`config.mk`:
```
export PLATFORM = asap7
export DESIGN_NAME = hamwt_stream
export DESIGN_NICKNAME = d
export VERILOG_FILES = /design/src/rtl/hamwt_pkg.sv /design/src/rtl/hamwt_lsb_enc.sv /design/src/rtl/hamwt_stream.sv
export SDC_FILE = /design/constraint.sdc
export NUM_CORES = 1
export LEC_CHECK = 0
export BUFFER_PORTS_ARGS = -buffer_cell BUFx2_ASAP7_75t_R
export CORE_ASPECT_RATIO = 0.7
export CORE_MARGIN = 1.5
export CORE_UTILIZATION = 63
export CORNER = BC
export DETAILED_ROUTE_END_ITERATION = 7
export PLACE_DENSITY = 0.87
export SYNTH_ARGS = -nofsm -noshare
export SYNTH_HDL_FRONTEND = slang
export SYNTH_HIERARCHICAL = 1
export SYNTH_MINIMUM_KEEP_SIZE = 0
export SYNTH_SLANG_ARGS = --single-unit
```
`constraint.sdc`:
```
# times in ps, capacitances in fF
create_clock -name clk -period 610 [get_ports clk]
set_input_delay 30.5 -clock clk [delete_from_list [all_inputs] [get_ports clk]]
set_output_delay 30.5 -clock clk [all_outputs]
set_load 1 [all_outputs]
```
`src/rtl/hamwt_pkg.sv`:
```
// hamwt_pkg: shared types and helpers for the streaming Hamming-weight engine.
//   state_t    - control FSM states
//   cnt_width  - width of the weight counter (holds 0..max_words*data_w)
//   loc_width  - width of a set-bit location (0..max_words*data_w-1)
//   popcount   - number of set bits in a word of up to POP_MAX bits
package hamwt_pkg;

    typedef enum logic [1:0] {
        IDLE  = 2'd0,
        ACCUM = 2'd1,
        SCAN  = 2'd2,
        DONE  = 2'd3
    } state_t;

    // Widest word popcount can take; narrower words are zero-extended by the caller.
    localparam int POP_MAX = 256;

    function automatic int cnt_width(input int max_words, input int data_w);
        return $clog2(max_words * data_w + 1);
    endfunction

    function automatic int loc_width(input int max_words, input int data_w);
        return $clog2(max_words * data_w);
    endfunction

    function automatic int unsigned popcount(input logic [POP_MAX-1:0] v);
        int unsigned n;
        n = 0;
        for (int i = 0; i < POP_MAX; i++) begin
            n += int'(v[i]);
        end
        return n;
    endfunction

endpackage

```
`src/rtl/hamwt_lsb_enc.sv`:
```
// hamwt_lsb_enc: lowest-set-bit encoder.
//   word    in  DATA_W          word to examine
//   idx     out $clog2(DATA_W)  index of the lowest set bit (0 when word is zero)
//   none    out 1               word has no set bit
//   cleared out DATA_W          word with its lowest set bit cleared
module hamwt_lsb_enc #(
    parameter int DATA_W = 8,
    localparam int IDX_W = $clog2(DATA_W)
) (
    input  logic [DATA_W-1:0] word,
    output logic [IDX_W-1:0]  idx,
    output logic              none,
    output logic [DATA_W-1:0] cleared
);

    // Scanning from the top down lets the lowest set bit win the last assignment.
    always_comb begin
        // NOTE: give every always_comb output a default before any branch so no latch is inferred.
        idx = '0;
        for (int i = DATA_W - 1; i >= 0; i--) begin
            if (word[i]) begin
                idx = IDX_W'(i);
            end
        end
    end

    assign none    = (word == '0);
    // Subtracting one borrows through the trailing zeros and clears the lowest set bit.
    assign cleared = word & (word - DATA_W'(1));

endmodule

```
`src/rtl/hamwt_stream.sv`:
```
// hamwt_stream: streaming Hamming-weight engine.
// Counts set bits across a packet of DATA_W-bit words, emits the location of
// every set bit one per handshake, then presents the total weight and an
// overflow flag (packet longer than MAX_WORDS) on a result handshake.
//   clk, clear                  clock, synchronous active-high reset
//   pkt_starts                  packet-start strobe (restarts an open packet)
//   in_valid/in_ready           word handshake for bin_data, in_last
//   loc_valid/loc_ready         location handshake for loc_data
//   res_valid/res_ready         result handshake for ham_wt, ovf
//   pkt_abort                   one-cycle pulse when an open packet is discarded
module hamwt_stream
    import hamwt_pkg::*;
#(
    parameter int DATA_W    = 8,
    parameter int MAX_WORDS = 4,
    localparam int CNT_W    = cnt_width(MAX_WORDS, DATA_W),
    localparam int LOC_W    = loc_width(MAX_WORDS, DATA_W)
) (
    input  logic              clk,
    input  logic              clear,
    input  logic              pkt_starts,
    input  logic              in_valid,
    output logic              in_ready,
    input  logic [DATA_W-1:0] bin_data,
    input  logic              in_last,
    output logic              loc_valid,
    input  logic              loc_ready,
    output logic [LOC_W-1:0]  loc_data,
    output logic              res_valid,
    input  logic              res_ready,
    output logic [CNT_W-1:0]  ham_wt,
    output logic              ovf,
    output logic              pkt_abort
);

    localparam int IDX_W = $clog2(MAX_WORDS + 1);
    localparam int BIT_W = $clog2(DATA_W);

    state_t              state, state_n;
    logic [CNT_W-1:0]    count, count_n;
    logic [IDX_W-1:0]    word_idx, word_idx_n;
    logic [DATA_W-1:0]   hold, hold_n;
    logic [LOC_W-1:0]    base, base_n;
    logic                last, last_n;
    logic                ovf_r, ovf_n;
    logic                abort_r, abort_n;

    logic [BIT_W-1:0]    enc_idx;
    logic                enc_none;
    logic [DATA_W-1:0]   enc_cleared;
    logic                counted;

    hamwt_lsb_enc #(.DATA_W(DATA_W)) u_lsb_enc (
        .word    (hold),
        .idx     (enc_idx),
        .none    (enc_none),
        .cleared (enc_cleared)
    );

    // Word index saturates at MAX_WORDS, so anything below it is still countable.
    assign counted = (word_idx < IDX_W'(MAX_WORDS));

    always_comb begin
        state_n    = state;
        count_n    = count;
        word_idx_n = word_idx;
        hold_n     = hold;
        base_n     = base;
        last_n     = last;
        ovf_n      = ovf_r;
        abort_n    = 1'b0;

        case (state)
            IDLE: begin
                if (pkt_starts) begin
                    state_n    = ACCUM;
                    count_n    = '0;
                    word_idx_n = '0;
                    hold_n     = '0;
                    ovf_n      = 1'b0;
                end
            end
            ACCUM, SCAN: begin
                if (pkt_starts) begin
                    // Restart wins over any handshake in the same cycle.
                    state_n    = ACCUM;
                    count_n    = '0;
                    word_idx_n = '0;
                    hold_n     = '0;
                    ovf_n      = 1'b0;
                    abort_n    = 1'b1;
                end else if (state == ACCUM) begin
                    if (in_valid) begin
                        if (counted) begin
                            count_n    = count + CNT_W'(popcount(POP_MAX'(bin_data)));
                            word_idx_n = word_idx + IDX_W'(1);
                        end else begin
                            ovf_n = 1'b1;
                        end
                        if (counted && bin_data != '0) begin
                            hold_n  = bin_data;
                            base_n  = LOC_W'(word_idx) * LOC_W'(DATA_W);
                            last_n  = in_last;
                            state_n = SCAN;
                        end else if (in_last) begin
                            state_n = DONE;
                        end
                    end
                end else if (loc_ready) begin
                    hold_n = enc_cleared;
                    if (enc_cleared == '0) begin
                        state_n = last ? DONE : ACCUM;
                    end
                end
            end
            DONE: begin
                if (res_ready) begin
                    state_n = IDLE;
                end
            end
            default: state_n = IDLE;
        endcase
    end

    always_ff @(posedge clk) begin
        // NOTE: sequential state uses non-blocking assignments so every register samples pre-edge values.
        if (clear) begin
            state    <= IDLE;
            count    <= '0;
            word_idx <= '0;
            hold     <= '0;
            base     <= '0;
            last     <= 1'b0;
            ovf_r    <= 1'b0;
            abort_r  <= 1'b0;
        end else begin
            state    <= state_n;
            count    <= count_n;
            word_idx <= word_idx_n;
            hold     <= hold_n;
            base     <= base_n;
            last     <= last_n;
            ovf_r    <= ovf_n;
            abort_r  <= abort_n;
        end
    end

    assign in_ready  = (state == ACCUM);
    assign loc_valid = (state == SCAN) && !enc_none;
    assign loc_data  = loc_valid ? base + LOC_W'(enc_idx) : '0;
    assign res_valid = (state == DONE);
    assign ham_wt    = count;
    assign ovf       = ovf_r;
    assign pkt_abort = abort_r;

endmodule

```
# After elaboration in Yosys (flattened, before gate mapping)
# Index checks and enable logic that the tools add are counted.
[word_totals] reg_bits=24
[classes] n_reduce_logical=15 magnitude_cmp=1 addsub=11 bitwise=3 n_mux=46 n_eq_ne=14
[ops] operator="2-to-1 mux 8 bit" count=6
[ops] operator="2-to-1 mux 3 bit" count=13
[ops] operator="2-to-1 mux 6 bit" count=5
[ops] operator="2-to-1 mux 2 bit" count=10
[ops] operator="AND reduction 5 bit" count=4
[ops] operator="zero test 8 bit" count=2
[ops] operator="inequality test 4 bit, second input constant" count=4
[ops] operator="one-hot mux 8 bit (2 select lines)" count=1
[ops] operator="adder 6 x 1 -> 6 bit" count=2
[ops] operator="inequality test 3 bit, second input constant" count=4
[ops] operator="one-hot mux 6 bit (2 select lines)" count=1
[ops] operator="AND 8 bit" count=1
[ops] operator="nonzero test 8 bit" count=1
[ops] operator="subtractor 8 x 1 -> 8 bit, second input constant" count=1
[ops] operator="adder 5 x 1 -> 6 bit" count=1
[ops] operator="adder 6 bit" count=1
[ops] operator="2-to-1 mux 1 bit" count=6
[ops] operator="one-hot mux 2 bit (3 select lines)" count=1
[ops] operator="one-hot mux 3 bit (2 select lines)" count=1
[ops] operator="AND reduction 6 bit" count=1
[ops] operator="adder 4 x 1 -> 5 bit" count=1
[ops] operator="adder 5 x 3 -> 5 bit" count=1
[ops] operator="2-to-1 mux 5 bit" count=1
[ops] operator="inequality test 5 bit, second input constant" count=1
[ops] operator="16 further kinds" count=20

# Logic depth before layout (Yosys ltp)
# Gate-level depths: netlist of run 1.
[logic_depth] ltp_word=13 ltp_mapped=11

# Hierarchy
# Netlist of run 1, hierarchy kept.
[by_module_without_submodules] module="hamwt_stream" n_inst=1 cells_per_inst=237 area_each_um2=27.629
[by_module_without_submodules] module="hamwt_lsb_enc" n_inst=1 cells_per_inst=28 area_each_um2=2.508

# Worst setup path after synthesis of run 1
# OpenSTA, ideal clock, no wires.
[synth_path] path_kind="input to register" from="input port bin_data[1]" to="register count[3], in the netlist ham_wt[3]" required_ps=594.9 setup_ps=15.1 path_slack_ps=281.5 n_path_buf=0 t_arrival_ps=313.5 stages=10 path_cell_list="INVx1 > FAx1 > FAx1 > FAx1 > MAJx3 > AO32x1 > OA31x2 > OR5x1 > AOI21x1 > OA21x2"
[synth_via] elab_chain_len=13
[synth_lines] element="from (decl)" line="hamwt_stream.sv:24" source="input logic [DATA_W-1:0] bin_data,"
[synth_lines] element="adder 1 x 1 -> 2 bit" line="hamwt_pkg.sv:30" source="n += int'(v[i]);"
[synth_lines] element="adder 2 x 1 -> 3 bit" line="hamwt_pkg.sv:30"
[synth_lines] element="adder 3 x 1 -> 4 bit" line="hamwt_pkg.sv:30"
[synth_lines] element="adder 4 x 1 -> 5 bit" line="hamwt_pkg.sv:30"
[synth_lines] element="adder 5 x 1 -> 6 bit" line="hamwt_pkg.sv:30"
[synth_lines] element="adder 6 x 1 -> 6 bit (2 in series)" line="hamwt_pkg.sv:30"
[synth_lines] element="adder 6 bit" line="hamwt_stream.sv:95" source="count_n = count + CNT_W'(popcount(POP_MAX'(bin_data)));"
[synth_lines] element="2-to-1 mux 6 bit" line="hamwt_stream.sv:94" source="if (counted) begin"
[synth_lines] element="2-to-1 mux 6 bit" line="hamwt_stream.sv:93" source="if (in_valid) begin"
[synth_lines] element="2-to-1 mux 6 bit" line="hamwt_stream.sv:92" source="end else if (state == ACCUM) begin"
[synth_lines] element="2-to-1 mux 6 bit" line="hamwt_stream.sv:84" source="if (pkt_starts) begin"
[synth_lines] element="one-hot mux 6 bit (2 select lines)" line="hamwt_stream.sv:73" source="case (state)"
[synth_lines] element="to (signal assigned)" line="hamwt_stream.sv:138" source="count <= count_n;"
[synth_lines] element="to (decl)" line="hamwt_stream.sv:40" source="logic [CNT_W-1:0] count, count_n;"
# Every way passes these cells. The select of a mux whose other input is x is not followed.
# A chain may end at the register's enable or synchronous reset.

# Final worst setup path of run 1
# Ends and elaborated chain as after synthesis.

==> results of run 1 <==
## cell usage in the layout (no fill, tap or decap), types with 2 or more instances in the layout
cell	n
AOI21x1	3
OR2x2	5
NOR2x1	19
AO32x1	3
OAI21x1	4
INVx1	37
AO21x1	10
AO221x1	3
XNOR2x1	2
FAx1	3
OA211x2	6
OA21x2	19
DFFHQNx1	24
AND4x1	5
AO31x2	2
OR3x1	12
BUFx2	33
AOI211x1	2
INVx3	2
AND5x1	4
INVx2	6
AND2x2	13
NAND2x1	11
AND3x1	19
XNOR2x2	5
OR4x1	9
AO22x1	9
## how the worst min path moves through the flow
stage | startpoint | end | slack (ps)
after global routing | clear | word_idx[0] | 4
after floorplan | in_last | last | 42
after detailed placement | ovf | ovf | 47
final | clear | word_idx[0] | 5
after CTS | clear | ham_wt[2] | 5
after global placement | ovf | ovf | 46
## worst max-delay path: stages
cell	delay [ps]
BUFx2	12
INVx1	10
FAx1	91
FAx1	98
FAx1	96
MAJx3	39
AO32x1	28
OA31x2	19
OR5x1	31
AOI21x1	10
OA21x2	17
## report_power, final
part,total [mW],switching [mW],internal [mW]
logic,0.0722,0.0376,0.0346
registers,0.0668,0.00369,0.0631
clock network,0.0278,0.0200,0.00774
total,0.167,0.0613,0.105
## per-layer routing
metal  vias to the layer above  wire length [µm]  GRT usage [%]
M5                           0                20           1.95
M2                        1282               240           19.4
M6                           0                 0              0
M7                           -                 0              0
M4                          25                83           2.56
M3                         190               270           13.4
M1                         955                 -              -
## kinds of logic after synthesis
family          count (synthesis)
flops                          24
fa+ha+maj                       5
simple gates                  103
other cells                     1
buf+inv                        57
compound gates                 67
xor+xnor                        8
## metrics by stage
| step | util, % | worst slack [ps] |
|---|---|---|
| floorplan | - | 281 |
| global placement | 73.0 | 132 |
| detailed placement | 73.0 | 116 |
| CTS | 73.7 | 161 |
| global route | 73.7 | 143 |
| finish | 73.7 | 158 |
## layout make-up
type	count	area [µm²]
repair buffers	30	2.19
fillers	259	11.7
inverters	44	2.04
flip-flops and latches	24	7.00
tie cells	1	0.0437
clock buffers	3	0.219
well taps	40	1.17
multi-input cells	183	19.9
clock inverters	1	0.0729
## registers in the layout, summed over array words and instances, names as in the netlist
| signal | cells |
|---|---|
| word_idx | 3 |
| state | 2 |
| base | 2 |
| hold | 8 |
| last | 1 |
| ham_wt | 6 |
| ovf | 1 |
| pkt_abort | 1 |
==> metrics.yaml, run 1 <==
run_status:
  outcome: "finished clean"
grt:
  grt_max_degree: 17
  track_usage_pct: 7.62
  grt_pass1_wl_um: 1000
  grt_overflow_total: 0
  grt_pass1_vias: 2155
logic_synthesis:
  yosysMostFrequentCell: "INVx1"
  synth_top_area_cell: "DFFHQNx1"
  synth_area_leaders: "DFFHQNx1 23%, OA21x2 6.4%, AND3x1 5.5%, NOR2x1 5.5%, INVx1 5.4%"
  ys_warn_count: 33
  syn_avg_cell_area_um2: 0.114
  synthAdderAreaFrac_pct: 2.95
  ys_seq_elements: 24
  synth_top_area_share_pct: 23.2
  synthTopCellsByCount: "37 x INVx1, 24 x DFFHQNx1, 19 x AND3x1, 19 x NOR2x1, 19 x OA21x2"
  synth_comb_area_leader: "simple AND/OR/NAND/NOR gates"
  synth_compound_area_share_pct: 26.9
  synthFlopType: "DFFHQNx1"
  ys_async_sr_fraction_pct: 0
  syn-instance-count: 265
  synthesis.nets: 283
  synth_area_um2: 30.1
  synthSimpleGateAreaFrac_pct: 31.9
  seq_area_frac_synth_pct: 23.2
  synthXorXnorAreaFrac_pct: 4.35
  ys_types: 45
routing:
  postRouteAntennaNets: 0
  wl_per_cell_um: 1.88
  detail_route.iter0.violations: 81
  routed_wl_um: 614
  vias: 2452
  vias_per_cell: 7.52
  drc: 0
  detail_route.first_pass.iterations: 3
timing:
  hold_violations: 0
  fin_crit_sh_pct: 74.1
  whs_ps: 4.62
  maxSlewHeadroom_pct: 61.0
  setup_tns_ps: 0
  fmax_mhz: 2210
  rsz0062_at_grt: "no"
  worst_slew_pin_slew_ps: 125
  setup_violations: 0
  post-route-min-period_ps: 452
  maxSlewViolCount: 0
  clock-skew-final_ps: 3.68
placed_design:
  dpl.hpwl_um: 488
  place_area_um2: 32.4
  port_buffers: 30
  dp.cells: 322
  gp_congestion: 0.537
setup_path:
  cp-start-kind: "input port"
  r2r_start: "ham_wt[0]"
  reg2regPathDepth: 9
  startpoint: "bin_data[1]"
  endpoint: "ham_wt[3]"
  cp-end-kind: "flip-flop"
  r2r_slack_ps: 215
  crit_required_ps: 640
  reg2reg_to: "ham_wt[3]"
  path_class: "input port to flip-flop"
  path_max_fanout: 10
  arrival_ps: 482
clocking:
  cts_made_buffers: 3
  cts_max_level: 1
  cts_setup_buffers: 0
  hold_buffers: 0
  cts_buffer_depth: 2
  clock_tree.root_cell: "BUFx2"
  clock-sinks: 24
  path_clk_slew_ps: 33
  cts_tree: "built"
  cts_resized: 0
  clk_latency_ps: 38
power_and_ir_drop:
  power.leakage_nw: 21.4
  peakVddDrop_mv: 1.79
  p_total_mw: 0.167
  powerDensity_mw_per_mm2: 5110
floorplan:
  rows: 20
  dieHeight_um: 8.79
  io_pins: 31
  dieArea_um2: 99.0
  initial_core_util_pct: 68.0
  core_region_area_um2: 44.3
  dieWidth_um: 11.3
finish:
  n_antenna_cell: 0
  drive_gt1_share_pct: 35.7
  nNetsFinal: 305
  design_area_um2: 32.7
  area_growth_syn_to_layout_pct: 8.37
  instances_no_fill: 326
worst_hold_path:
  hold_depth: 2
  hp-class: "input port to flip-flop"
flow_run:
  maxCapViolations: 0
Power figures use the tool's default switching activity.
==> run 2, diff against run 1 <==
--- a/config.mk
+++ b/config.mk
@@ -8,10 +8,10 @@
 export BUFFER_PORTS_ARGS = -buffer_cell BUFx2_ASAP7_75t_R
 export CORE_ASPECT_RATIO = 0.7
 export CORE_MARGIN = 1.5
-export CORE_UTILIZATION = 63
+export CORE_UTILIZATION = 53
 export CORNER = BC
 export DETAILED_ROUTE_END_ITERATION = 7
-export PLACE_DENSITY = 0.87
+export PLACE_DENSITY = 0.79
 export SYNTH_ARGS = -nofsm -noshare
 export SYNTH_HDL_FRONTEND = slang
 export SYNTH_HIERARCHICAL = 1
==> constraint.sdc (replaced) <==
# times in ps, capacitances in fF
create_clock -name clk -period 380 [get_ports clk]
set_input_delay 19 -clock clk [delete_from_list [all_inputs] [get_ports clk]]
set_output_delay 19 -clock clk [all_outputs]
set_load 1 [all_outputs]
==> run 2 against run 1 <==
Effect of this change: clock-buffer cell count stayed put; critical path type unchanged; critical path depth did not move; first-iteration DRC count grew 27%; non-clock buffer count increased by 10; sequential power is 60% higher; cell count grew 4.3%; critical endpoint unchanged; combinational power up 75%.
==> metrics.yaml, run 2 (synthesized netlist as in run 1, its figures left out) <==
setup_path:
  cp-end-kind: "flip-flop"  # unchanged
  r2r_slack_ps: 72  # was 215 ps
  reg2regPathDepth: 9  # unchanged
  r2r_start: "ham_wt[0]"  # unchanged
  path_max_fanout: 9  # was 10
  cp-start-kind: "input port"  # unchanged
  crit_required_ps: 410  # was 640 ps
  path_class: "input port to flip-flop"  # unchanged
  reg2reg_to: "ham_wt[3]"  # unchanged
  arrival_ps: 384  # was 482 ps
timing:
  rsz0062_at_grt: "no"  # unchanged
  worst_slew_pin_slew_ps: 126  # was 125 ps
  setup_tns_ps: 0  # unchanged
  maxSlewViolCount: 0  # unchanged
  setup_violations: 0  # unchanged
  hold_violations: 0  # unchanged
  maxSlewHeadroom_pct: 60.6  # was 61.0%
  post-route-min-period_ps: 354
  fmax_mhz: 2820
  whs_ps: 5.26  # was 4.62 ps
  clock-skew-final_ps: 4.08  # was 3.68 ps
  fin_crit_sh_pct: 93.2
grt:
  grt_pass1_wl_um: 996  # was 1000 µm
  track_usage_pct: 6.51  # was 7.62%
  grt_overflow_total: 0  # unchanged
  grt_max_degree: 17  # unchanged
  grt_pass1_vias: 2097  # was 2,155
run_status:
  outcome: "finished clean"  # unchanged
routing:
  routed_wl_um: 609  # was 614 µm
  detail_route.iter0.violations: 103  # was 81
  vias: 2480  # was 2,452
  drc: 0  # unchanged
  vias_per_cell: 7.29  # was 7.52
  wl_per_cell_um: 1.79  # was 1.88 µm
  detail_route.first_pass.iterations: 4  # was 3
  postRouteAntennaNets: 0  # unchanged
power_and_ir_drop:
  internal_power_mw: 0.177  # was 0.105 mW
  p_sw_share_pct: 36.1  # was 36.8%
  powerDensity_mw_per_mm2: 8250  # was 5110 mW/mm²
  power.leakage_nw: 22.2  # was 21.4 nW
  comb_power_share_pct: 45.2  # was 43.3%
  power_frac_seq_pct: 38.6  # was 40.0%
  pwr-share-clk_pct: 16.2  # was 16.6%
  p_switching_mw: 0.100  # was 0.0613 mW
  peakVddDrop_mv: 3.25  # was 1.79 mV
floorplan:
  initial_core_util_pct: 56.6  # was 68.0%
  rows: 22  # was 20
  dieArea_um2: 112  # was 99.0 µm²
  core_region_area_um2: 53.2  # was 44.3 µm²
  dieWidth_um: 12.0  # was 11.3 µm
  io_pins: 31  # unchanged
  dieHeight_um: 9.31  # was 8.79 µm
placed_design:
  gp_congestion: 0.534  # was 0.537
  dpl.hpwl_um: 477  # was 488 µm
  port_buffers: 30  # unchanged
finish:
  final_cell_mix: "37 x INVx1, 36 x BUFx2, 24 x DFFHQNx1"  # was 37 x INVx1, 33 x BUFx2, 24 x DFFHQNx1
  top_register: "hold"  # unchanged
  n_antenna_cell: 0  # unchanged
  final_common_cell: "INVx1"  # unchanged
  fillCellCount: 326  # was 259
  nNetsFinal: 315  # was 305
  largest_reg_flops: 8  # unchanged
  drive_gt1_share_pct: 37.8  # was 35.7%
  area_growth_syn_to_layout_pct: 11.7  # was 8.37%
clocking:
  hold_buffers: 3  # was 0
  cts_setup_buffers: 0  # unchanged
  clk_latency_ps: 39  # was 38 ps
  cts_buffer_depth: 2  # unchanged
  cts_max_level: 1  # unchanged
  path_clk_slew_ps: 33  # about the same
  clock_tree.root_cell: "BUFx2"  # unchanged
  cts_made_buffers: 3  # unchanged
  clock-sinks: 24  # unchanged
  cts_resized: 0  # unchanged
  cts_tree: "built"  # unchanged
flow_run:
  maxCapViolations: 0  # unchanged
worst_hold_path:
  min_to: "ham_wt[2]"  # was word_idx[0]
  hp-class: "input port to flip-flop"  # unchanged
  hold_start: "clear"  # unchanged
  hold_depth: 3  # was 2
-- run 2: cell types whose count changed in the layout (fill, tap and decap cells not counted), sizes merged --
cell | before | now
BUF | 33 | 43
-- run 2: routing by layer --
| layer | wire length [µm] | track usage [%] | part of all wire (%) |
|---|---|---|---|
| M2 | 265 | 17.1 | 44 |
| M4 | 66 | 2.26 | 11 |
| M5 | 17 | 1.37 | 2.8 |
| M7 | 0 | 0 | 0 |
| M6 | 0 | 0 | 0 |
| M3 | 260 | 11.0 | 43 |
-- run 2: how the worst max path moves through the flow --
| stage | start | end | slack, ps |
|---|---|---|---|
| final | bin_data[1] | ham_wt[3] | 26 |
| after global routing | bin_data[1] | ham_wt[2] | 10 |
| after CTS | bin_data[1] | ham_wt[3] | 25 |
| after detailed placement | bin_data[1] | ham_wt[3] | -19 |
| after global placement | bin_data[1] | ham_wt[3] | -12 |
| after floorplan | bin_data[1] | ham_wt[3] | 63 |
-- run 2: area by class of cell --
type	instances	area (µm²)	share of cell area (%)
Multi-Input combinational cell	183	19.9	59.2
Sequential cell	24	7.00	20.8
Timing Repair Buffer	40	3.08	9.14
Inverter	44	2.04	6.06
Tap cell	44	1.28	3.81
Clock buffer	3	0.219	0.650
Clock inverter	1	0.0729	0.217
Tie cell	1	0.0437	0.130
-- run 2: critical path, stage by stage --
cell,delay [ps]
BUFx2,13
INVx1,10
FAx1,89
FAx1,58
FAx1,54
MAJx3,38
AO32x1,27
OA31x2,18
OR5x1,30
AOI21x1,9
OA21x2,17
-- run 2: power groups by stage --
stage | clock network (mW) | logic [mW] | registers, mW
2_1_floorplan | 0 | 0.106 | 0.108
3_3_place_gp | 0 | 0.124 | 0.111
3_5_place_dp | 0 | 0.124 | 0.111
4_1_cts | 0.0449 | 0.125 | 0.107
5_1_grt | 0.0477 | 0.130 | 0.108
6_report | 0.0449 | 0.126 | 0.107
-- run 2: metrics by stage --
stage	util (%)	setup WS (ps)	std cells	instance area (µm²)	total power, mW
final	63.2	25.9	340	33.7	0.278
after global routing	63.2	9.70	340	33.7	0.286
after CTS	63.2	25.5	340	33.7	0.277
after detailed placement	62.3	-19.3	333	33.2	0.235
after global placement	62.3	-12.0	333	33.2	0.235
after floorplan	-	63.0	265	30.1	0.215
